Note: the PDK is modified. The flow below ran on IHP SG13G2 with a modified .lib file, in which the cells' delays, pin capacitances and power were randomly rescaled. The results are therefore not those of the original IHP SG13G2. The other PDK files (.lef, .gds, wire RC) are unchanged.

$ cat src/rtl/seq_mac_pkg.sv
// seq_mac shared types, default widths and the accumulator overflow helper.
// SEQ_MAC_SIGNED_EN switches the helper to two's-complement overflow.
package seq_mac_pkg;

    typedef enum logic [1:0] {
        IDLE  = 2'd0,
        RUN   = 2'd1,
        ACCUM = 2'd2,
        DONE  = 2'd3
    } seq_mac_state_t;

    localparam int DEF_W     = 10;
    localparam int DEF_ACC_W = 2 * DEF_W + 4;

    // Overflow of one accumulator add, from operand/sum MSBs and carry out.
    function automatic logic add_ovf(
        input logic a_msb,
        input logic b_msb,
        input logic s_msb,
        input logic carry
    );
`ifdef SEQ_MAC_SIGNED_EN
        return (a_msb == b_msb) && (s_msb != a_msb);
`else
        return carry | (1'b0 & (a_msb ^ b_msb ^ s_msb));
`endif
    endfunction

endpackage

$ cat src/rtl/seq_mac_shift_add.sv
// seq_mac_shift_add: P register, bit counter and merged add/shift step.
// SEQ_MAC_SIGNED_EN: sign-extended add, arithmetic shift, final subtract.
module seq_mac_shift_add
    import seq_mac_pkg::*;
#(
    parameter int W = DEF_W
) (
    input  logic           clk,
    input  logic           rst,
    input  logic           load,
    input  logic           step,
    input  logic [W-1:0]   mplier,
    input  logic [W-1:0]   mcand,
    output logic           last,
    output logic [2*W-1:0] p_out
);

    localparam int CW = (W > 2) ? $clog2(W) : 1;

    logic [2*W:0]  p;
    logic [2*W:0]  p_next;
    logic [CW-1:0] cnt;
    logic [W-1:0]  mcand_q;
    logic [W:0]    addend;
    logic [W:0]    upper;
    logic          sub;
    logic          fill;

    assign last  = (cnt == CW'(W - 1));
    assign p_out = p[2*W-1:0];

    // One RUN step: conditional add (or final subtract), then shift right.
    always_comb begin
        addend = '0;
        upper  = p[2*W:W];
        sub    = 1'b0;
        fill   = 1'b0;
`ifdef SEQ_MAC_SIGNED_EN
        addend = {mcand_q[W-1], mcand_q};
        sub    = last;
`else
        addend = {1'b0, mcand_q};
`endif
        if (p[0]) begin
            if (sub) begin
                upper = p[2*W:W] - addend;
            end else begin
                upper = p[2*W:W] + addend;
            end
        end
`ifdef SEQ_MAC_SIGNED_EN
        fill = upper[W];
`endif
        p_next = {fill, upper, p[W-1:1]};
    end

    // Operand capture on acceptance, then one step per RUN cycle.
    always_ff @(posedge clk) begin
        if (rst) begin
            p       <= '0;
            cnt     <= '0;
            mcand_q <= '0;
        end else if (load) begin
            p       <= {{(W + 1){1'b0}}, mplier};
            cnt     <= '0;
            mcand_q <= mcand;
        end else if (step) begin
            p       <= p_next;
            cnt     <= cnt + 1'b1;
        end
    end

endmodule

$ cat src/rtl/seq_mac.sv
// seq_mac: sequential shift-add multiply-accumulate engine.
// Define SEQ_MAC_SIGNED_EN for two's-complement operands and accumulator.
module seq_mac
    import seq_mac_pkg::*;
#(
    parameter int W     = DEF_W,
    parameter int ACC_W = 2 * W + 4
) (
    input  logic             clk,
    input  logic             rst,
    input  logic             start,
    input  logic             acc_en,
    input  logic [W-1:0]     mplier,
    input  logic [W-1:0]     mcand,
    output logic             busy,
    output logic             done,
    output logic [2*W-1:0]   prod,
    output logic [ACC_W-1:0] acc,
    output logic             ovf,
    output logic [1:0]       pstate
);

    seq_mac_state_t state;
    seq_mac_state_t next_state;

    logic             load;
    logic             step;
    logic             last;
    logic [2*W-1:0]   p_out;
    logic             acc_en_q;
    logic             busy_d;
    logic             done_d;
    logic [ACC_W-1:0] prod_ext;
    logic [ACC_W:0]   sum;
    logic             add_o;

    seq_mac_shift_add #(
        .W(W)
    ) u_shift_add (
        .clk    (clk),
        .rst    (rst),
        .load   (load),
        .step   (step),
        .mplier (mplier),
        .mcand  (mcand),
        .last   (last),
        .p_out  (p_out)
    );

    assign pstate = state;

    // State register plus registered busy/done.
    always_ff @(posedge clk) begin
        if (rst) begin
            state <= IDLE;
            busy  <= 1'b0;
            done  <= 1'b0;
        end else begin
            state <= next_state;
            busy  <= busy_d;
            done  <= done_d;
        end
    end

    // Next-state decode; start only matters in IDLE.
    always_comb begin
        next_state = state;
        unique case (state)
            IDLE:    if (start) next_state = RUN;
            RUN:     if (last) next_state = ACCUM;
            ACCUM:   next_state = DONE;
            DONE:    next_state = IDLE;
            default: next_state = IDLE;
        endcase
    end

    // Datapath controls and next values of the registered flags.
    always_comb begin
        load   = (state == IDLE) && start;
        step   = (state == RUN);
        busy_d = (next_state == RUN) || (next_state == ACCUM);
        done_d = (next_state == DONE);
    end

    // Product extension and the accumulator add with its overflow.
    always_comb begin
`ifdef SEQ_MAC_SIGNED_EN
        prod_ext = ACC_W'($signed(p_out));
`else
        prod_ext = ACC_W'(p_out);
`endif
        sum   = {1'b0, acc} + {1'b0, prod_ext};
        add_o = add_ovf(acc[ACC_W-1], prod_ext[ACC_W-1],
                        sum[ACC_W-1], sum[ACC_W]);
    end

    // Mode capture on acceptance.
    always_ff @(posedge clk) begin
        if (rst) begin
            acc_en_q <= 1'b0;
        end else if (load) begin
            acc_en_q <= acc_en;
        end
    end

    // Result retirement in ACCUM: product, accumulator, sticky overflow.
    always_ff @(posedge clk) begin
        if (rst) begin
            prod <= '0;
            acc  <= '0;
            ovf  <= 1'b0;
        end else if (state == ACCUM) begin
            prod <= p_out;
            if (acc_en_q) begin
                acc <= sum[ACC_W-1:0];
                ovf <= ovf | add_o;
            end else begin
                acc <= prod_ext;
                ovf <= 1'b0;
            end
        end
    end

endmodule
$ cat config.mk
export PLATFORM = ihp-sg13g2
export DESIGN_NAME = seq_mac
export DESIGN_NICKNAME = d
export VERILOG_FILES = /design/src/rtl/seq_mac_pkg.sv /design/src/rtl/seq_mac_shift_add.sv /design/src/rtl/seq_mac.sv
export SDC_FILE = /design/constraint.sdc
export NUM_CORES = 1
export LEC_CHECK = 0
export ABC_AREA = 1
export BUFFER_PORTS_ARGS = -buffer_cell sg13g2_buf_2
export CAP_MARGIN = 20
export CORE_UTILIZATION = 30
export CTS_BUF_LIST = sg13g2_buf_4
export DETAILED_ROUTE_END_ITERATION = 10
export LIB_FILES = /design/modified/sg13g2_stdcell_typ_1p20V_25C.lib
export PLACE_DENSITY = 0.47
export SETUP_SLACK_MARGIN = 0.2
export SKIP_CTS_REPAIR_TIMING = 1
export SLEW_MARGIN = 10
export SYNTH_ARGS = -nofsm -noshare
export SYNTH_HDL_FRONTEND = slang
export SYNTH_SLANG_ARGS = --single-unit
$ cat constraint.sdc
create_clock -name clk -period 1.92 [get_ports clk]
set_clock_uncertainty 0.1 [all_clocks]
set_input_delay 0.288 -clock clk [delete_from_list [all_inputs] [get_ports clk]]
set_output_delay 0.288 -clock clk [all_outputs]
set_load 0.02 [all_outputs]
$ cat ihp-sg13g2_excerpts/config.mk
# Excerpt of ihp-sg13g2/config.mk
# A value set with ?= is a default, which the design's own settings replace.
export DONT_USE_CELLS += \
sg13g2_lgcp_1 \
sg13g2_sighold \
sg13g2_slgcp_1 \
sg13g2_dfrbp_2
export IO_PLACER_V ?= Metal2
export IO_PLACER_H ?= Metal3
export MIN_ROUTING_LAYER    ?= Metal2
export MAX_ROUTING_LAYER    ?= Metal5
$ cat ihp-sg13g2_excerpts/tech.lef
# Excerpt of ihp-sg13g2/lef/sg13g2_tech.lef
LAYER Metal2
  TYPE ROUTING ;
  DIRECTION VERTICAL ;
  PITCH 0.48 ;
  WIDTH 0.20 ;
END Metal2
LAYER Metal3
  TYPE ROUTING ;
  DIRECTION HORIZONTAL ;
  PITCH 0.42 ;
  WIDTH 0.20 ;
END Metal3
LAYER Metal4
  TYPE ROUTING ;
  DIRECTION VERTICAL ;
  PITCH 0.48 ;
  WIDTH 0.20 ;
END Metal4
LAYER Metal5
  TYPE ROUTING ;
  DIRECTION HORIZONTAL ;
  PITCH 0.42 ;
  WIDTH 0.20 ;
END Metal5
# Excerpt of ihp-sg13g2/lef/sg13g2_stdcell.lef
SITE CoreSite
  CLASS CORE ;
  SIZE 0.48 BY 3.78 ;
END CoreSite
$ cat ihp-sg13g2_excerpts/setRC.tcl
# Excerpt of ihp-sg13g2/setRC.tcl
# Resistance in kohm and capacitance in pF, per um of wire. Final timing uses extracted values instead.
set_layer_rc -layer Metal2 -resistance 2.53519E-03 -capacitance 1.69121E-04
set_layer_rc -layer Metal3 -resistance 1.54329E-03 -capacitance 1.82832E-04
set_layer_rc -layer Metal4 -resistance 6.31424E-04 -capacitance 1.66454E-04
set_layer_rc -layer Metal5 -resistance 6.84051E-04 -capacitance 8.57431E-05
set_wire_rc -signal -resistance 2.07259E-03 -capacitance 1.73072E-04
set_wire_rc -clock -resistance 2.48603E-03 -capacitance 1.44812E-04
$ cat ihp-sg13g2_excerpts/modified/cells.lib
/* modified .lib: these are not the original PDK's values */
/* An excerpt, not the whole library; the values are the modified ones that the flow read. Cells:
   for some kinds of gate, the type with the most instances after synthesis of run 1. It also covers
   part of the worst setup path after layout of run 1. Delay tables are given for some arcs of that
   path, cut to the rows and columns near its slews and loads. Further tables are examples, with
   their first few index points only. Everything else is left out. */
/* /design/modified/sg13g2_stdcell_typ_1p20V_25C.lib (modified) */
library (sg13g2_stdcell_typ_1p20V_25C) {
  delay_model : table_lookup;
  capacitive_load_unit (1,pf);
  leakage_power_unit : "1pW";
  time_unit : "1ns";
  voltage_unit : "1V";
  input_threshold_pct_fall : 50;
  input_threshold_pct_rise : 50;
  nom_voltage : 1.2;
  output_threshold_pct_fall : 50;
  output_threshold_pct_rise : 50;
  slew_lower_threshold_pct_fall : 20;
  slew_lower_threshold_pct_rise : 20;
  slew_upper_threshold_pct_fall : 80;
  slew_upper_threshold_pct_rise : 80;
  power_lut_template (POWER_7x7ds1) {
    variable_1 : input_transition_time;
    variable_2 : total_output_net_capacitance;
  }
  lu_table_template (TIMING_DELAY_7x7ds1) {
    variable_1 : input_net_transition;
    variable_2 : total_output_net_capacitance;
  }
  power_lut_template (passive_POWER_7x1ds1) {
    variable_1 : input_transition_time;
  }
  cell (sg13g2_a21o_1) {
    area : 12.7008;
    cell_leakage_power : 110.807;
    pin (X) {
      direction : "output";
      function : "((A1*A2)+B1)";
      timing () {
        related_pin : "A1";
        timing_sense : positive_unate;
        timing_type : combinational;
        cell_rise (TIMING_DELAY_7x7ds1) {
          index_1 ("0.0186, 0.0966");
          index_2 ("0.001, 0.0234");
          values ( \
            "0.0856148, 0.160548", \
            "0.123642, 0.198707" \
          );
        }
      }
    }
    pin (A1) {
      direction : "input";
      capacitance : 0.00288063;
    }
    pin (A2) {
      direction : "input";
      capacitance : 0.00297578;
    }
    pin (B1) {
      direction : "input";
      capacitance : 0.00278953;
    }
  }
  cell (sg13g2_and3_1) {
    area : 12.7008;
    cell_leakage_power : 156.928;
    pin (X) {
      direction : "output";
      function : "(A*B*C)";
      timing () {
        related_pin : "A";
        timing_sense : positive_unate;
        timing_type : combinational;
        cell_rise (TIMING_DELAY_7x7ds1) {
          index_1 ("0.0186, 0.0966, 0.174");
          index_2 ("0.001, 0.0234");
          values ( \
            "0.0584353, 0.10758", \
            "0.079105, 0.128582", \
            "0.0941519, 0.144626" \
          );
        }
      }
    }
    pin (A) {
      direction : "input";
      capacitance : 0.00309358;
    }
    pin (B) {
      direction : "input";
      capacitance : 0.00306758;
    }
    pin (C) {
      direction : "input";
      capacitance : 0.00307743;
    }
  }
  cell (sg13g2_buf_1) {
    area : 7.2576;
    cell_leakage_power : 158.856;
    pin (X) {
      direction : "output";
      function : "A";
      timing () {
        related_pin : "A";
        timing_sense : positive_unate;
        timing_type : combinational;
        cell_rise (TIMING_DELAY_7x7ds1) {
          index_1 ("0.0186, 0.0966, 0.174");
          index_2 ("0.001, 0.0234");
          values ( \
            "0.0516889, 0.119928", \
            "0.0862933, 0.155197", \
            "0.10794, 0.17761" \
          );
        }
      }
    }
    pin (A) {
      direction : "input";
      capacitance : 0.00235393;
    }
  }
  cell (sg13g2_dfrbpq_1) {
    area : 48.9888;
    cell_leakage_power : 423.728;
    pin (Q) {
      direction : "output";
      function : "IQ";
      timing () {
        related_pin : "CLK";
        timing_sense : non_unate;
        timing_type : rising_edge;
        cell_rise (TIMING_DELAY_7x7ds1) {
          index_1 ("0.0186, 0.0966");
          index_2 ("0.001, 0.0234, 0.039");
          values ( \
            "0.148496, 0.210478, 0.251628", \
            "0.184189, 0.246717, 0.287977" \
          );
        }
      }
    }
    pin (CLK) {
      direction : "input";
      capacitance : 0.00268659;
      internal_power () {
        rise_power (passive_POWER_7x1ds1) {
          index_1 ("0.0186, 0.0966");
          values ( \
            "0.0079537, 0.00767556" \
          );
        }
      }
    }
    pin (D) {
      direction : "input";
      capacitance : 0.00137703;
    }
    pin (RESET_B) {
      direction : "input";
      capacitance : 0.00493406;
    }
    ff (IQ,IQN) {
      clear : "RESET_B'";
      clocked_on : "CLK";
      next_state : "D";
    }
  }
  cell (sg13g2_inv_1) {
    area : 5.4432;
    cell_leakage_power : 59.853;
    pin (Y) {
      direction : "output";
      function : "!(A)";
      timing () {
        related_pin : "A";
        timing_sense : negative_unate;
        timing_type : combinational;
        cell_rise (TIMING_DELAY_7x7ds1) {
          index_1 ("0.0186, 0.0966, 0.174");
          index_2 ("0.001, 0.0234");
          values ( \
            "0.0113106, 0.0466933", \
            "0.0219084, 0.0700585", \
            "0.0272026, 0.0885665" \
          );
        }
      }
    }
    pin (A) {
      direction : "input";
      capacitance : 0.00326889;
    }
  }
  cell (sg13g2_nand2_1) {
    area : 7.2576;
    cell_leakage_power : 85.3079;
    pin (Y) {
      direction : "output";
      function : "!(A*B)";
      internal_power () {
        related_pin : "B";
        rise_power (POWER_7x7ds1) {
          index_1 ("0.0186, 0.0966");
          index_2 ("0.001, 0.0234, 0.039");
          values ( \
            "0.00184142, 0.0019807, 0.0019574", \
            "0.00169741, 0.0018522, 0.0018571" \
          );
        }
      }
    }
    pin (A) {
      direction : "input";
      capacitance : 0.00277049;
    }
    pin (B) {
      direction : "input";
      capacitance : 0.002859;
    }
  }
  cell (sg13g2_nand2_2) {
    area : 10.8864;
    pin (Y) {
      direction : "output";
      function : "!(A*B)";
      timing () {
        related_pin : "B";
        timing_sense : negative_unate;
        timing_type : combinational;
        cell_fall (TIMING_DELAY_7x7ds1) {
          index_1 ("0.0186, 0.0966, 0.174");
          index_2 ("0.001, 0.0468");
          values ( \
            "0.0238133, 0.0945613", \
            "0.0407224, 0.120809", \
            "0.0502157, 0.143209" \
          );
        }
      }
    }
    pin (A) {
      direction : "input";
      capacitance : 0.00536796;
    }
    pin (B) {
      direction : "input";
      capacitance : 0.0054846;
    }
  }
  cell (sg13g2_nand3b_1) {
    area : 12.7008;
    pin (Y) {
      direction : "output";
      function : "!(!A_N*B*C)";
      timing () {
        related_pin : "B";
        timing_sense : negative_unate;
        timing_type : combinational;
        cell_fall (TIMING_DELAY_7x7ds1) {
          index_1 ("0.0186, 0.0966");
          index_2 ("0.001, 0.0234");
          values ( \
            "0.0399244, 0.136618", \
            "0.0575298, 0.160417" \
          );
        }
      }
    }
    pin (A_N) {
      direction : "input";
      capacitance : 0.00213366;
    }
    pin (B) {
      direction : "input";
      capacitance : 0.00285417;
    }
    pin (C) {
      direction : "input";
      capacitance : 0.00287025;
    }
  }
  cell (sg13g2_nor2_1) {
    area : 7.2576;
    cell_leakage_power : 66.3388;
    pin (Y) {
      direction : "output";
      function : "!(A+B)";
      timing () {
        related_pin : "A";
        timing_sense : negative_unate;
        timing_type : combinational;
        cell_rise (TIMING_DELAY_7x7ds1) {
          index_1 ("0.0186, 0.0966");
          index_2 ("0.001, 0.0234");
          values ( \
            "0.0373336, 0.153896", \
            "0.0583934, 0.181596" \
          );
        }
      }
    }
    pin (A) {
      direction : "input";
      capacitance : 0.00322312;
    }
    pin (B) {
      direction : "input";
      capacitance : 0.0030942;
    }
  }
  cell (sg13g2_o21ai_1) {
    area : 9.072;
    cell_leakage_power : 89.9144;
    pin (Y) {
      direction : "output";
      function : "!((A1+A2)*B1)";
      timing () {
        related_pin : "A2";
        timing_sense : negative_unate;
        timing_type : combinational;
        cell_rise (TIMING_DELAY_7x7ds1) {
          index_1 ("0.0186, 0.0966");
          index_2 ("0.001, 0.0234");
          values ( \
            "0.0327509, 0.121164", \
            "0.0492225, 0.141116" \
          );
        }
      }
      internal_power () {
        related_pin : "B1";
        rise_power (POWER_7x7ds1) {
          index_1 ("0.0186, 0.0966");
          index_2 ("0.001, 0.0234, 0.039");
          values ( \
            "0.00132913, 0.00173218, 0.0017262", \
            "0.00120876, 0.00154695, 0.00157753" \
          );
        }
      }
    }
    pin (A1) {
      direction : "input";
      capacitance : 0.00421444;
    }
    pin (A2) {
      direction : "input";
      capacitance : 0.00417575;
    }
    pin (B1) {
      direction : "input";
      capacitance : 0.00401204;
    }
  }
  cell (sg13g2_or2_1) {
    area : 9.072;
    cell_leakage_power : 103.406;
    pin (X) {
      direction : "output";
      function : "(A+B)";
      timing () {
        related_pin : "A";
        timing_sense : positive_unate;
        timing_type : combinational;
        cell_rise (TIMING_DELAY_7x7ds1) {
          index_1 ("0.0186, 0.0966, 0.174");
          index_2 ("0.001, 0.0234");
          values ( \
            "0.035511, 0.0770748", \
            "0.0589242, 0.100818", \
            "0.0740231, 0.116464" \
          );
        }
      }
    }
    pin (A) {
      direction : "input";
      capacitance : 0.00281437;
    }
    pin (B) {
      direction : "input";
      capacitance : 0.00261872;
    }
  }
  cell (sg13g2_tiehi) {
    area : 7.2576;
    cell_leakage_power : 45.2916;
    pin (L_HI) {
      direction : "output";
      function : "1";
    }
  }
  cell (sg13g2_xor2_1) {
    area : 14.5152;
    cell_leakage_power : 214.388;
    pin (X) {
      direction : "output";
      function : "(A^B)";
      timing () {
        related_pin : "A";
        timing_sense : non_unate;
        timing_type : combinational;
        cell_rise (TIMING_DELAY_7x7ds1) {
          index_1 ("0.0186, 0.0966, 0.174");
          index_2 ("0.001, 0.0234");
          values ( \
            "0.0387593, 0.12584", \
            "0.0576441, 0.147686", \
            "0.069201, 0.166076" \
          );
        }
      }
    }
    pin (A) {
      direction : "input";
      capacitance : 0.00735395;
    }
    pin (B) {
      direction : "input";
      capacitance : 0.00657358;
    }
  }
}
The following results are with the modified .lib, not the original.
After elaboration in Yosys (flattened, before gate mapping). Cells that the tools add are included.

Logic and storage cells: 35. Register bits after elaboration: 84. Input port bits: 24.

Reductions and logical operators: 5. Equal/unequal tests: 7. Bitwise logic cells: 1. Multiplexer cells: 8. $add $sub $neg: 3.

Operators with widths (count): adder 24 x 20 -> 25 bit (1); 2-to-1 mux 24 bit (1); 2-to-1 mux 10 bit (2); adder 10 x 10 -> 11 bit (1); 2-to-1 mux 11 bit (1); == test 2 bit, second input constant (4); case mux 2 bit (4 select lines) (1); adder 4 x 1 -> 4 bit, second input constant (1); == test 2 x 1 -> 1 bit, second input constant (2); == test 4 bit, second input constant (1); 2-to-1 mux 2 bit (2); logical NOT 2 bit (1); nonzero test 2 bit (1); OR reduction 2 bit (1); logical AND 1 bit (1); logical OR 1 bit (1); 2-to-1 mux 1 bit (1); bitwise OR 1 bit (1).

Longest topological paths before layout. Gate-level depths: netlist of run 1.

Depth in word-level cells: 5. Gate-level depth with buffers: 27. Mapped depth without buffers: 26.

By module. From an unflattened synthesis of run 1, not the netlist that was laid out.

Cell total of the unflattened synthesis: 777. Area total of the unflattened synthesis: 9692.3 um^2.

By module, submodules not included: seq_mac (cells each 481, area each 5893.2 um^2, times used 1, sequential area each 2449.4 um^2); seq_mac_shift_add (cells each 296, area each 3799.1 um^2, times used 1, sequential area each 1665.6 um^2).

Worst setup path before layout of run 1. Ideal clock, no wire load.

Path type: reg2reg. Start point: reg acc[0]. End point: reg ovf. Data arrival time: 1.215 ns. Path slack: 0.499 ns. Cell stages (with the launch flop): 25. Path buffers: 0. Cells stage by stage: dfrbpq_1 nand2_2 o21ai_1 nand2_2 nand2_2 nand2_2 nand2_2 nand2_2 nand2b_2 nand3b_1 nand2b_2 nand3_1 nand2b_2 nand3_1 nand2b_2 nand2_2 o21ai_1 nand2_2 nand2_2 nand2_2 nand2b_2 nand4_1 nand2b_1 nand2_1 inv_1.

Cells in the longest elaborated chain, start to end: 3.

Ends and longest elaborated chain: start: declaration (RTL line seq_mac.sv:18) `output logic [ACC_W-1:0] acc,`; start signal: assignment (RTL line seq_mac.sv:115) `acc <= sum[ACC_W-1:0];`; start signal: assignment (RTL line seq_mac.sv:118) `acc <= prod_ext;`; adder 24 x 20 -> 25 bit (RTL line seq_mac.sv:92) `sum = {1'b0, acc} + {1'b0, prod_ext};`; bitwise OR 1 bit (RTL line seq_mac.sv:116) `ovf <= ovf | add_o;`; 2-to-1 mux 1 bit (RTL line seq_mac.sv:114) `if (acc_en_q) begin`; end signal: assignment (RTL line seq_mac.sv:116); end: declaration (RTL line seq_mac.sv:19) `output logic ovf,`.

No other way between the ends. A chain may end at the register's enable or synchronous reset.

Worst setup path in the final report of run 1. Same ends and word-level chain as after synthesis.

Cells and area after synthesis of run 1, for the excerpt's cell types.
Instances and area: nand2_1 (count 181, area of all instances 1313.6 um^2); inv_1 (count 161, area of all instances 876.4 um^2); o21ai_1 (count 97, area of all instances 880.0 um^2); dfrbpq_1 (count 84, area of all instances 4115.1 um^2); a21o_1 (count 42, area of all instances 533.4 um^2); buf_1 (count 27, area of all instances 196.0 um^2); nor2_1 (count 24, area of all instances 174.2 um^2); xor2_1 (count 14, area of all instances 203.2 um^2); nand2_2 (count 10, area of all instances 108.9 um^2); or2_1 (count 3, area of all instances 27.2 um^2); nand3b_1 (count 2, area of all instances 25.4 um^2); and3_1 (count 1, area of all instances 12.7 um^2); tiehi (count 1, area of all instances 7.3 um^2); types not in the excerpt (10) (count 102, area of all instances 1021.5 um^2); total (count 749, area of all instances 9494.8 um^2).

Worst setup path after layout of run 1, arc by arc. Extracted parasitics: loads include the wires, and delays are computed at the effective capacitance, not at the whole load.

Path type: reg2reg. Launch clock arrival: 0.3158 ns.

Arcs: dfrbpq_1 (arc CLK -> Q, edges rise -> rise, wire delay to the input 0.0000 ns, slew at the input 0.0504 ns, fanout 4, output load 0.0198 pF, arc delay 0.2152 ns, arrival at the output 0.5310 ns); nand2_2 (arc B -> Y, edges rise -> fall, wire delay to the input 0.0001 ns, slew at the input 0.0834 ns, fanout 3, output load 0.0112 pF, arc delay 0.0553 ns, arrival at the output 0.5864 ns); o21ai_1 (arc A1 -> Y, edges fall -> rise, wire delay to the input 0.0001 ns, slew at the input 0.0351 ns, fanout 2, output load 0.0114 pF, arc delay 0.0817 ns, arrival at the output 0.6681 ns); nand2_2 (arc A -> Y, edges rise -> fall, wire delay to the input 0.0001 ns, slew at the input 0.0803 ns, fanout 2, output load 0.0100 pF, arc delay 0.0478 ns, arrival at the output 0.7160 ns); nand2_2 (arc A -> Y, edges fall -> rise, wire delay to the input 0.0002 ns, slew at the input 0.0359 ns, fanout 2, output load 0.0097 pF, arc delay 0.0270 ns, arrival at the output 0.7432 ns); nand2_2 (arc A -> Y, edges rise -> fall, wire delay to the input 0.0001 ns, slew at the input 0.0250 ns, fanout 3, output load 0.0138 pF, arc delay 0.0411 ns, arrival at the output 0.7843 ns); nand2_2 (arc A -> Y, edges fall -> rise, wire delay to the input 0.0002 ns, slew at the input 0.0395 ns, fanout 2, output load 0.0134 pF, arc delay 0.0320 ns, arrival at the output 0.8165 ns); nand2_2 (arc A -> Y, edges rise -> fall, wire delay to the input 0.0001 ns, slew at the input 0.0323 ns, fanout 1, output load 0.0059 pF, arc delay 0.0303 ns, arrival at the output 0.8468 ns); nand2b_2 (arc B -> Y, edges fall -> rise, wire delay to the input 0.0000 ns, slew at the input 0.0288 ns, fanout 2, output load 0.0086 pF, arc delay 0.0242 ns, arrival at the output 0.8711 ns); nand3b_1 (arc B -> Y, edges rise -> fall, wire delay to the input 0.0001 ns, slew at the input 0.0247 ns, fanout 2, output load 0.0095 pF, arc delay 0.0783 ns, arrival at the output 0.9496 ns); nand2b_2 (arc B -> Y, edges fall -> rise, wire delay to the input 0.0001 ns, slew at the input 0.0721 ns, fanout 2, output load 0.0083 pF, arc delay 0.0327 ns, arrival at the output 0.9824 ns); nand3_1 (arc A -> Y, edges rise -> fall, wire delay to the input 0.0001 ns, slew at the input 0.0256 ns, fanout 2, output load 0.0095 pF, arc delay 0.0697 ns, arrival at the output 1.0522 ns); nand2b_2 (arc B -> Y, edges fall -> rise, wire delay to the input 0.0001 ns, slew at the input 0.0744 ns, fanout 2, output load 0.0081 pF, arc delay 0.0329 ns, arrival at the output 1.0851 ns); nand3_1 (arc A -> Y, edges rise -> fall, wire delay to the input 0.0001 ns, slew at the input 0.0256 ns, fanout 2, output load 0.0110 pF, arc delay 0.0763 ns, arrival at the output 1.1615 ns); nand2b_2 (arc B -> Y, edges fall -> rise, wire delay to the input 0.0001 ns, slew at the input 0.0788 ns, fanout 1, output load 0.0098 pF, arc delay 0.0360 ns, arrival at the output 1.1976 ns); nand2_2 (arc A -> Y, edges rise -> fall, wire delay to the input 0.0001 ns, slew at the input 0.0283 ns, fanout 2, output load 0.0129 pF, arc delay 0.0405 ns, arrival at the output 1.2383 ns); o21ai_1 (arc A2 -> Y, edges fall -> rise, wire delay to the input 0.0001 ns, slew at the input 0.0354 ns, fanout 2, output load 0.0148 pF, arc delay 0.0912 ns, arrival at the output 1.3295 ns); nand2_2 (arc A -> Y, edges rise -> fall, wire delay to the input 0.0002 ns, slew at the input 0.0981 ns, fanout 2, output load 0.0107 pF, arc delay 0.0529 ns, arrival at the output 1.3826 ns); nand2_2 (arc A -> Y, edges fall -> rise, wire delay to the input 0.0001 ns, slew at the input 0.0391 ns, fanout 2, output load 0.0140 pF, arc delay 0.0325 ns, arrival at the output 1.4152 ns); nand2_2 (arc A -> Y, edges rise -> fall, wire delay to the input 0.0001 ns, slew at the input 0.0341 ns, fanout 1, output load 0.0076 pF, arc delay 0.0333 ns, arrival at the output 1.4487 ns); nand2b_2 (arc B -> Y, edges fall -> rise, wire delay to the input 0.0001 ns, slew at the input 0.0270 ns, fanout 5, output load 0.0288 pF, arc delay 0.0450 ns, arrival at the output 1.4937 ns); nand4_1 (arc A -> Y, edges rise -> fall, wire delay to the input 0.0011 ns, slew at the input 0.0519 ns, fanout 2, output load 0.0073 pF, arc delay 0.0848 ns, arrival at the output 1.5796 ns); nand2b_1 (arc B -> Y, edges fall -> rise, wire delay to the input 0.0001 ns, slew at the input 0.0876 ns, fanout 1, output load 0.0036 pF, arc delay 0.0414 ns, arrival at the output 1.6211 ns); nand2_1 (arc A -> Y, edges rise -> fall, wire delay to the input 0.0000 ns, slew at the input 0.0300 ns, fanout 1, output load 0.0037 pF, arc delay 0.0319 ns, arrival at the output 1.6530 ns); inv_1 (arc A -> Y, edges fall -> rise, wire delay to the input 0.0000 ns, slew at the input 0.0255 ns, fanout 1, output load 0.0024 pF, arc delay 0.0145 ns, arrival at the output 1.6676 ns).

Data arrival time: 1.6676 ns. Required time: 2.0374 ns. Path slack: 0.3698 ns.

The following results are with the modified .lib, not the original.
==> results by group, run 1 <==
Clock tree
  • H-tree depth: 4
  • Worst-case clock buffer depth: 2
  • Reg clk slew, reported paths: 50 ps
  • Num CTS Buffers: 17
  • Worst-skew pair later-pin latency: 330 ps
  • Root Driver: buf_4
  • Clk sinks: 84
  • CTS tree: done

Yosys
  • Yosys top cell by area: dfrbpq_1
  • Mapped Cells: 749
  • Post-synthesis mux area share: 0
  • Post-synthesis compound-gate area fraction: 0.154
  • Yosys reg bits: 84
  • Cell variety after synth: 23
  • XOR/XNOR Fraction of Synth Area: 0.0290
  • Largest cells by area after synthesis: dfrbpq_1, nand2_1, o21ai_1, inv_1, a21o_1
  • Synth Warn #: 1
  • Simple-Gate Fraction of Synth Area: 0.265
  • Syn Area/Cell: 12.7 sq um
  • Area share of the largest cell type after synthesis: 0.433
  • Synthesized area: 9490 sq um
  • Sequential area share after synthesis: 0.433
  • Main combinational cell family by area after synthesis: simple AND/OR/NAND/NOR gates

Worst setup path
  • Critical path endpoint category: flip-flop
  • Worst Setup SP: acc[0]
  • Worst reg2reg path depth: 24
  • Most used cell, CP: nand2_2
  • CP startpoint kind: flip-flop
  • Crit path max-delay family: simple AND/OR/NAND/NOR gates
  • Setup crit end: ovf
  • Critical path depth: 24
  • CP max FO: 5
  • Crit Path Category: reg -> reg
  • Worst R2R Setup Slack: 370 ps
  • Worst endpoint required time: 2040 ps
  • CP cell instances: nand2_2 -> o21ai_1 -> nand2_2 -> nand2_2 -> nand2_2 -> nand2_2 -> nand2_2 -> nand2b_2 -> nand3b_1 -> nand2b_2 -> nand3_1 -> nand2b_2 -> nand3_1 -> nand2b_2 -> nand2_2 -> o21ai_1 -> nand2_2 -> nand2_2 -> nand2_2 -> nand2b_2 -> nand4_1 -> nand2b_1 -> nand2_1 -> inv_1
  • WP data arrival: 1670 ps
  • FF-to-FF Start: acc[0]
  • WP buf/inv: 1
  • Max incr delay on CP: 220 ps
  • Reg2reg end: ovf
  • Slowest-stage cell, CP: dfrbpq_1

Detailed routing
  • Via count: 4644
  • Detail-routed via count per cell: 4.92
  • First-pass detailed-route iteration total: 4
  • Final routed DRC violation total: 0
  • First DRT Iteration DRCs: 202
  • Metal3 routed WL: 9.52 mm
  • Detailed Route WL: 20.3 mm
  • Post-route ant nets: 0
  • Routed Metal4 length: 260 um
  • Post-DR wirelength/cell: 21.5 um
  • Wl on Metal2: 10.5 mm

Pwr
  • Peak VDD IR: 27200 uV
  • Reg power frac: 0.627
  • Comb pwr share: 0.090
  • Clock Power Share: 0.282
  • Sw Ratio: 0.229
  • Psw: 0.000645 W
  • Pleak: 998 nW
  • Internal power: 0.00217 W
  • Cell Pwr Density: 252 nW/um^2

Layout
  • Antenna diodes: 0
  • Nets: 958
  • Share of post-route cells with drive strength above 1: 0.117
  • Count of non-filler cells in the finished layout: 944
  • Area grow syn2layout: 17.7%

Floorplan
  • Die width: 213 um
  • Core area: 30900 sq um
  • # rows: 46
  • Io pins: 73
  • Chip Height: 213 um
  • Die area: 45300 sq um
  • Initial Util: 0.307
  • Tap cells: 0

Timing
  • Setup TNS Final: 0 ps
  • RSZ-0062 raised after global routing: no
  • Worst-Margin Slew: 340 ps
  • Minimum clock period: 1550 ps
  • Worst relative slew slack: 0.864
  • Final Max Slew Viols: 0
  • Period Utilization, post-route: 0.807
  • Max-fanout violation count: 1
  • Final setup viols: 0
  • Final Hold Viols: 0
  • FMAX: 645 MHz

Global routing
  • GRT Util Overall: 0.0619
  • Number of global-route vias before repair: 4754
  • Largest net degree at the start of global routing: 17
  • Initial antenna violation count: 0
  • First-pass GRT wire length: 31.5 mm
  • Gr ovfl total: 0

Hold path
  • Hold Crit Class: in -> reg

Status
  • Failing checks: fanout limit
  • Status: finished with violations

Placement
  • Placed cells: 909
  • Final HPWL DP: 16.3 mm
  • I/O Buffers: 72
  • Routability cong.: 0.484

Job
  • Max Cap Viol: 0
==> sequential cells by signal (all words and copies together) (netlist names) <==
name / cells
u_shift_add.p: 20
busy: 1
acc: 24
u_shift_add.mcand_q: 10
ovf: 1
prod: 20
done: 1
acc_en_q: 1
pstate: 2
u_shift_add.cnt: 4
==> per-stage QoR <==
stage	setup WS, ps	power [W]	hold WS [ps]	util	instance area [sq um]
2_1_floorplan	499	0.00196	151	-	10100
3_3_place_gp	419	0.00204	153	0.348	10800
3_5_place_dp	377	0.00204	151	0.348	10800
4_1_cts	350	0.00285	-5.16	0.359	11100
5_1_grt	216	0.00298	3.58	0.362	11200
6_report	370	0.00281	51.9	0.362	11200
==> cell usage after synthesis (all sizes together) <==
cell type    n
nand2      191
inv        161
o21ai       97
dfrbpq      84
nand3       46
a21o        42
buf         29
nand2b      27
nor2        24
xor2        14
nor2b       11
a21oi        5
xnor2        5
nand4        4
or2          3
nand3b       2
nor3         2
and3         1
tiehi        1
==> placed cells by master (no fill, tap or decap) <==
cell / synthesis / routed
or2_1: 3 / 3
nand2b_1: 22 / 22
nor2_1: 24 / 24
a21o_1: 42 / 42
nand2_1: 181 / 181
o21ai_1: 97 / 97
inv_1: 161 / 173
nor2b_1: 11 / 11
xnor2_1: 5 / 5
dfrbpq_2: 0 / 1
a21oi_2: 1 / 1
dlygate4sd3_1: 0 / 6
nor3_1: 2 / 2
nand3_1: 46 / 46
nand4_1: 4 / 4
nand3b_1: 2 / 2
dfrbpq_1: 84 / 83
and3_1: 1 / 1
nand2_2: 10 / 10
xor2_1: 14 / 14
nand2b_2: 5 / 5
buf_1: 27 / 30
tiehi: 1 / 84
a21oi_1: 4 / 4
buf_4: 0 / 17
buf_2: 0 / 76
==> metal layers <==
layer | up-vias | part of all wire | GRT usage
Metal1 | 2664 | - | -
Metal2 | 1931 | 0.52 | 0.143
Metal3 | 47 | 0.47 | 0.108
Metal4 | 2 | 0.013 | 0
Metal5 | - | 0.00020 | 0
==> worst min-delay path by stage <==
stage	endpoint	cells past startpoint	start
CTS	u_shift_add.p[6]	3	mplier[6]
finish	u_shift_add.mcand_q[3]	5	mcand[3]
global placement	prod[2]	2	prod[2]
floorplan	u_shift_add.p[1]	2	u_shift_add.p[1]
global route	u_shift_add.mcand_q[3]	5	mcand[3]
detailed placement	prod[8]	2	prod[8]
==> logic make-up (layout without fill, tap and decap cells) <==
logic type	Yosys count	in the layout
buffers and inverters	190	302
AO/OA/AOI/OAI	144	144
other	1	84
XOR/XNOR	19	19
flip-flops	84	84
AND/OR/NAND/NOR	311	311
==> final cells by class <==
type	instances	area (sq um)
tie	84	610
clock inverter	12	65.3
sequential	84	4120
timing repair buffer	112	1010
clock buffer	17	247
inverter	161	876
multi-input combinational	474	4250
fill	2167	19700
==> worst reg2reg max path: cells and delay by family (launching register included) <==
family                 cells  stage delay, ps
AOI/OAI and AO/OA          2             170
buffers and inverters      1              10
DFF                        1             220
and+or+nand+nor           21             950
==> power groups by stage <==
| stage | clock (W) | sequential [W] | combinational, W |
|---|---|---|---|
| CTS | 0.000842 | 0.00176 | 0.000249 |
| finish | 0.000794 | 0.00176 | 0.000254 |
| detailed placement | 0 | 0.00179 | 0.000248 |
| global route | 0.000920 | 0.00177 | 0.000292 |
| global placement | 0 | 0.00179 | 0.000249 |
| floorplan | 0 | 0.00178 | 0.000174 |
Power figures use the tool's default switching activity.
==> run 2, diff against run 1 <==
- ABC_AREA: 1 -> 0
- clock period: 1.92 -> 1.6 ns (I/O delays scaled with it)
The following results are with the modified .lib, not the original.
==> run 2 against run 1 <==
Compared with the run above:
- non-clock buffer count grew 143
- setup slack worse by 560 ps
- largest cell class unchanged
- power increased by 23%
- the run ends with fanout limit, setup timing unresolved
- sequential power is 20% higher
- cell count up 11%
- first-iteration DRC count up 5.0%
- count of clock-buffer cells in the layout did not move
- sequential cell count did not move
- die area increased by 6.0%
- core utilization increased by 2.6 points
==> results by group, run 2 <==
Floorplan
  • Chip Height: 219 um
  • Tap cells: 0
  • Core area: 33400 sq um
  • Io pins: 73
  • Die area: 48000 sq um
  • Initial Util: 0.305
  • Die width: 219 um
  • # rows: 48

Worst setup path
  • Critical path endpoint category: flip-flop
  • Worst endpoint required time: 1710 ps
  • Reg2reg end: acc[20]
  • FF-to-FF Start: acc[4]
  • Crit Path Category: reg -> reg
  • Worst reg2reg path depth: 15
  • CP startpoint kind: flip-flop
  • CP max FO: 5
  • Worst R2R Setup Slack: -190 ps
  • WP data arrival: 1900 ps

Yosys
  • Syn Area/Cell: 13.7 sq um
  • Synth Warn #: 1
  • Synth Flop Type: dfrbpq_1
  • Mapped Cells: 744
  • Yosys reg bits: 84
  • Most frequent cell after synthesis: nand2_1
  • Yosys top cell by area: dfrbpq_1
  • Largest cells by area after synthesis: dfrbpq_1, nand2_1, o21ai_1, a21oi_1, nor2_1
  • Synth cell count leaders: nand2_1, o21ai_1, dfrbpq_1
  • Sequential area share after synthesis: 0.404
  • Area share of the largest cell type after synthesis: 0.404
  • Synthesized area: 10200 sq um
  • Cell variety after synth: 32

Clock tree
  • Clk sinks: 84
  • Worst-case clock buffer depth: 2
  • H-tree depth: 4
  • Reg clk slew, reported paths: 50 ps
  • Num CTS Buffers: 17
  • Root Driver: buf_4
  • CTS tree: done
  • Worst-skew pair later-pin latency: 320 ps

Placement
  • Final HPWL DP: 18.6 mm
  • Routability cong.: 0.471
  • Placed cells: 989
  • I/O Buffers: 72
  • Placement-stage cell area: 12100 sq um

Layout
  • Largest register by flop count: acc
  • Fin area: 12900 sq um
  • Area taken by multi-input logic gates: 5400 sq um
  • Antenna diodes: 0
  • Max reg flops: 24
  • Area grow syn2layout: 27.1%
  • Most frequent cells in the layout: buf_1, nand2_1, buf_2
  • FF/Latch Area: 4140 sq um
  • Largest registers: acc: 24 flops, prod: 20 flops, u_shift_add.p: 20 flops
  • Count of non-filler cells in the finished layout: 1052
  • Total of fill cells in the finished design: 2251
  • Most common cell after layout, fill and taps aside: buf_1
  • Nets: 1063
  • Share of post-route cells with drive strength above 1: 0.157

Timing
  • Worst relative slew slack: 0.877
  • Max-fanout violation count: 1
  • FMAX: 560 MHz
  • Final Max Slew Viols: 0
  • Period Utilization, post-route: 1.12
  • Worst-Margin Slew: 309 ps
  • Final Hold Viols: 0
  • Minimum clock period: 1790 ps
  • RSZ-0062 raised after global routing: yes
  • Fin worst setup slack: -186 ps
  • Setup TNS Final: -1950 ps
  • Final setup viols: 21

Global routing
  • Largest net degree at the start of global routing: 17
  • GRT Util Overall: 0.0654
  • Number of global-route vias before repair: 5855
  • Gr ovfl total: 0
  • First-pass GRT wire length: 36.4 mm
  • Initial antenna violation count: 0

Job
  • Max Cap Viol: 0

Hold path
  • HP Start: mplier[8]
  • WHS Endpoint: u_shift_add.p[8]
  • Worst Hold Depth: 5
  • Hold Crit Class: in -> reg

Status
  • Status: finished with violations
  • Failing checks: fanout limit, setup timing

Detailed routing
  • First-pass detailed-route iteration total: 4
  • Final routed DRC violation total: 0
  • Via count: 5677
  • Post-route ant nets: 0
  • Post-DR wirelength/cell: 22.2 um
  • First DRT Iteration DRCs: 212
  • Detail-routed via count per cell: 5.40
  • Detailed Route WL: 23.3 mm

Pwr
  • Pleak: 1060 nW
  • Cell Pwr Density: 268 nW/um^2
  • Peak VDD IR: 8800 uV
  • Design Power: 0.00347 W
run 2: worst max-delay path: stages (launching register included):
cell and delay, ps:
dfrbpq_2 190, and2_1 50, a21o_1 120, a221oi_1 140, buf_2 130, buf_1 70, o21ai_1 40, and4_1 60
a221oi_1 140, buf_2 160, a221oi_1 70, nor3_2 160, buf_1 120, nor2_2 30, xnor2_1 60, nor2_1 40
run 2: final cells by class:
cell class / count / area share
clock buffers: 17 / 0.0191
multi-input cells: 560 / 0.417
repair buffers: 255 / 0.175
clock inverters: 15 / 0.00631
inverters: 37 / 0.0157
tie cells: 84 / 0.0471
flip-flops and latches: 84 / 0.320
run 2: stage by stage:
stage | worst slack [ps] | hold WS, ps | utilization
floorplan | -186 | 169 | -
global placement | -172 | 168 | 0.362
detailed placement | -218 | 170 | 0.362
CTS | -243 | -51.7 | 0.372
global route | -312 | 7.08 | 0.388
finish | -186 | 40.8 | 0.388
run 2: logic make-up after synthesis:
kind of cell / count (synthesis) / synth area share
DFF: 84 / 0.404
muxes: 22 / 0.0392
other: 1 / 0.000713
buffers and inverters: 99 / 0.0767
xor gates and xnor gates: 19 / 0.0271
and+or+nand+nor: 308 / 0.245
AOI/OAI and AO/OA: 211 / 0.207
run 2: report_power, final:
| part | total, W | internal, W | switching, W |
|---|---|---|---|
| combinational | 0.000383 | 0.000141 | 0.000242 |
| sequential | 0.00211 | 0.00208 | 0.0000269 |
| clock | 0.000983 | 0.000426 | 0.000556 |
| total | 0.00347 | 0.00264 | 0.000825 |
run 2: layer usage:
layer	wire, um	part of all wire	vias to the layer above	global-route usage
Metal1	-	-	3112	-
Metal2	11700	0.50	2525	0.143
Metal3	11500	0.49	40	0.120
Metal4	124	0.0053	0	0
Metal5	0	0	-	0
run 2: how the worst max path moves through the flow:
stage                           from      end  slack [ps]  depth (start not counted)
floorplan                     acc[1]      ovf        -190                         13
global placement    u_shift_add.p[1]      ovf        -170                         14
detailed placement  u_shift_add.p[1]      ovf        -220                         13
CTS                 u_shift_add.p[1]  acc[20]        -240                         14
global route        u_shift_add.p[1]  acc[20]        -310                         15
finish                        acc[4]  acc[20]        -190                         15
==> run 3, diff against run 2 <==
- CELL_PAD_IN_SITES_DETAIL_PLACEMENT: unset -> 0
- CELL_PAD_IN_SITES_GLOBAL_PLACEMENT: unset -> 2
- PLACE_DENSITY: 0.47 -> 0.68
- clock period: 1.6 -> 1.7 ns (I/O delays scaled with it)
The following results are with the modified .lib, not the original.
==> run 3 against run 2 <==
Compared with the run above:
- the run still ends with fanout limit, setup timing unresolved
- combinational power fell by 3%
- cell area rose by 0.34%
- sequential cell count did not move
- highest routed layer unchanged
- first-iteration DRC count rose by 25%
- sequential share of layout area fell by 0.079 points
- register-to-register slack improved by 20 ps
- core utilization rose by 0.13 points
- via count rose by 0.11%
- clock power fell by 7.1%
- fmax fell by 4.0%
- global-route usage rose by 0.15 points
- cell count fell by 0.57%
==> results by group, run 3 (same netlist as run 2, synthesis figures left out) <==
Status
  • Status: finished with violations
  • Failing checks: fanout limit, setup timing

Worst setup path
  • Reg2reg end: acc[19]
  • Crit Path Category: reg -> reg
  • Worst endpoint required time: 1800 ps
  • Worst reg2reg path depth: 15
  • FF-to-FF Start: u_shift_add.p[4]
  • CP max FO: 5
  • CP startpoint kind: flip-flop
  • WP data arrival: 1960 ps
  • Worst R2R Setup Slack: -160 ps
  • Critical path endpoint category: flip-flop

Global routing
  • Largest net degree at the start of global routing: 17
  • First-pass GRT wire length: 37.0 mm
  • Number of global-route vias before repair: 5597
  • Initial antenna violation count: 0
  • GRT Util Overall: 0.0669
  • Gr ovfl total: 0

Pwr
  • Cell Pwr Density: 252 nW/um^2
  • Internal power: 0.00249 W
  • Pleak: 1060 nW
  • Sw Ratio: 0.237
  • Peak VDD IR: 6270 uV
  • Clock Power Share: 0.279
  • Comb pwr share: 0.114
  • Psw: 0.000775 W
  • Reg power frac: 0.607

Layout
  • Largest register by flop count: acc
  • Most frequent cells in the layout: buf_1, nand2_1, buf_2
  • Final Util: 0.389
  • Area grow syn2layout: 27.6%
  • Largest registers: acc: 24 flops, prod: 20 flops, u_shift_add.p: 20 flops
  • Share of post-route cells with drive strength above 1: 0.165
  • Antenna diodes: 0
  • Most common cell after layout, fill and taps aside: buf_1
  • Max reg flops: 24
  • Total of fill cells in the finished design: 2235
  • Nets: 1057
  • Fin area: 13000 sq um

Job
  • Max Cap Viol: 0

Clock tree
  • Worst-skew pair later-pin latency: 320 ps
  • H-tree depth: 4
  • Reg clk slew, reported paths: 60 ps
  • CTS tree: done
  • Root Driver: buf_4
  • Worst-case clock buffer depth: 2
  • Num CTS Buffers: 17
  • Clk sinks: 84

Detailed routing
  • First DRT Iteration DRCs: 265
  • First-pass detailed-route iteration total: 4
  • Metal3 routed WL: 10.6 mm
  • Detailed Route WL: 24.4 mm
  • Wl on Metal2: 13.2 mm
  • Post-DR wirelength/cell: 23.4 um
  • Final routed DRC violation total: 0
  • Routed Metal4 length: 658 um
  • Post-route ant nets: 0
  • Detail-routed via count per cell: 5.43
  • Via count: 5683

Hold path
  • Worst Hold Depth: 3
  • Hold Crit Class: in -> reg
  • HP Start: mplier[1]
  • WHS Endpoint: u_shift_add.p[1]

Placement
  • Final HPWL DP: 19.6 mm
  • Placement-stage cell area: 12000 sq um
  • Pre-CTS WS: -203 ps
  • Routability cong.: 0.479
  • I/O Buffers: 72

Timing
  • Final Hold Viols: 0
  • Worst relative slew slack: 0.792
  • Final Max Slew Viols: 0
  • FMAX: 537 MHz
  • Minimum clock period: 1860 ps
  • Worst hold slack: 42.6 ps
  • Worst-Margin Slew: 521 ps
  • RSZ-0062 raised after global routing: yes
  • Setup TNS Final: -1110 ps
  • Max-fanout violation count: 1
  • Period Utilization, post-route: 1.09
  • Fin worst setup slack: -161 ps
  • Final setup viols: 11

Floorplan
  • Chip Height: 219 um
  • Initial Util: 0.305
  • Core area: 33400 sq um
  • Die area: 48000 sq um
  • Io pins: 73
  • # rows: 48
  • Die width: 219 um
  • Tap cells: 0
[run 3: cell count changes in the layout (fill, tap and decap cells not counted), sizes merged]
cell | previous run | this run
buf | 256 | 252
dlygate4sd3 | 16 | 14
[run 3: power groups by stage]
| stage | registers, W | logic (W) | clock network, W |
|---|---|---|---|
| after floorplan | 0.00200 | 0.000237 | 0 |
| after global placement | 0.00201 | 0.000333 | 0 |
| after global routing | 0.00199 | 0.000420 | 0.00104 |
| final | 0.00199 | 0.000371 | 0.000913 |
| after CTS | 0.00198 | 0.000338 | 0.000962 |
| after detailed placement | 0.00201 | 0.000336 | 0 |
[run 3: cell type report]
| cell class | count | area (sq um) | share of cell area |
|---|---|---|---|
| clock inverter | 15 | 81.6 | 0.00629 |
| timing repair buffer | 249 | 2240 | 0.173 |
| clock buffer | 17 | 247 | 0.0190 |
| tie | 84 | 610 | 0.0469 |
| multi-input combinational | 560 | 5460 | 0.420 |
| sequential | 84 | 4140 | 0.319 |
| inverter | 37 | 207 | 0.0159 |
[run 3: routing by layer]
| layer | share of wire | track usage | vias up |
|---|---|---|---|
| Metal1 | - | - | 3097 |
| Metal2 | 0.54 | 0.166 | 2480 |
| Metal3 | 0.43 | 0.107 | 106 |
| Metal4 | 0.027 | 0 | 0 |
| Metal5 | 0 | 0 | - |
[run 3: metrics by stage]
step	cells	power [W]
after CTS	1014	0.00328
final	1046	0.00327
after floorplan	827	0.00224
after detailed placement	982	0.00235
after global placement	982	0.00234
after global routing	1046	0.00345
[run 3: critical path: stages (launching register included)]
cell and delay (ps):
dfrbpq_1 200, and2_1 60, a21o_1 120, a221oi_1 200, buf_1 130, o21ai_1 40, and4_1 60, a221oi_1 170
buf_2 150, buf_8 90, nor2_2 30, o21ai_1 90, buf_1 110, a21oi_2 70, or2_1 70, a21oi_1 60
[run 3: worst max path at each step]
stage                         end  slack (ps)             start  depth (start not counted)
after global routing      acc[23]        -330  u_shift_add.p[1]                         14
after floorplan               ovf         -90            acc[1]                         13
after global placement    acc[19]        -150  u_shift_add.p[2]                         14
final                     acc[19]        -160  u_shift_add.p[4]                         15
after CTS                 acc[19]        -220  u_shift_add.p[2]                         15
after detailed placement  acc[19]        -200  u_shift_add.p[2]                         14
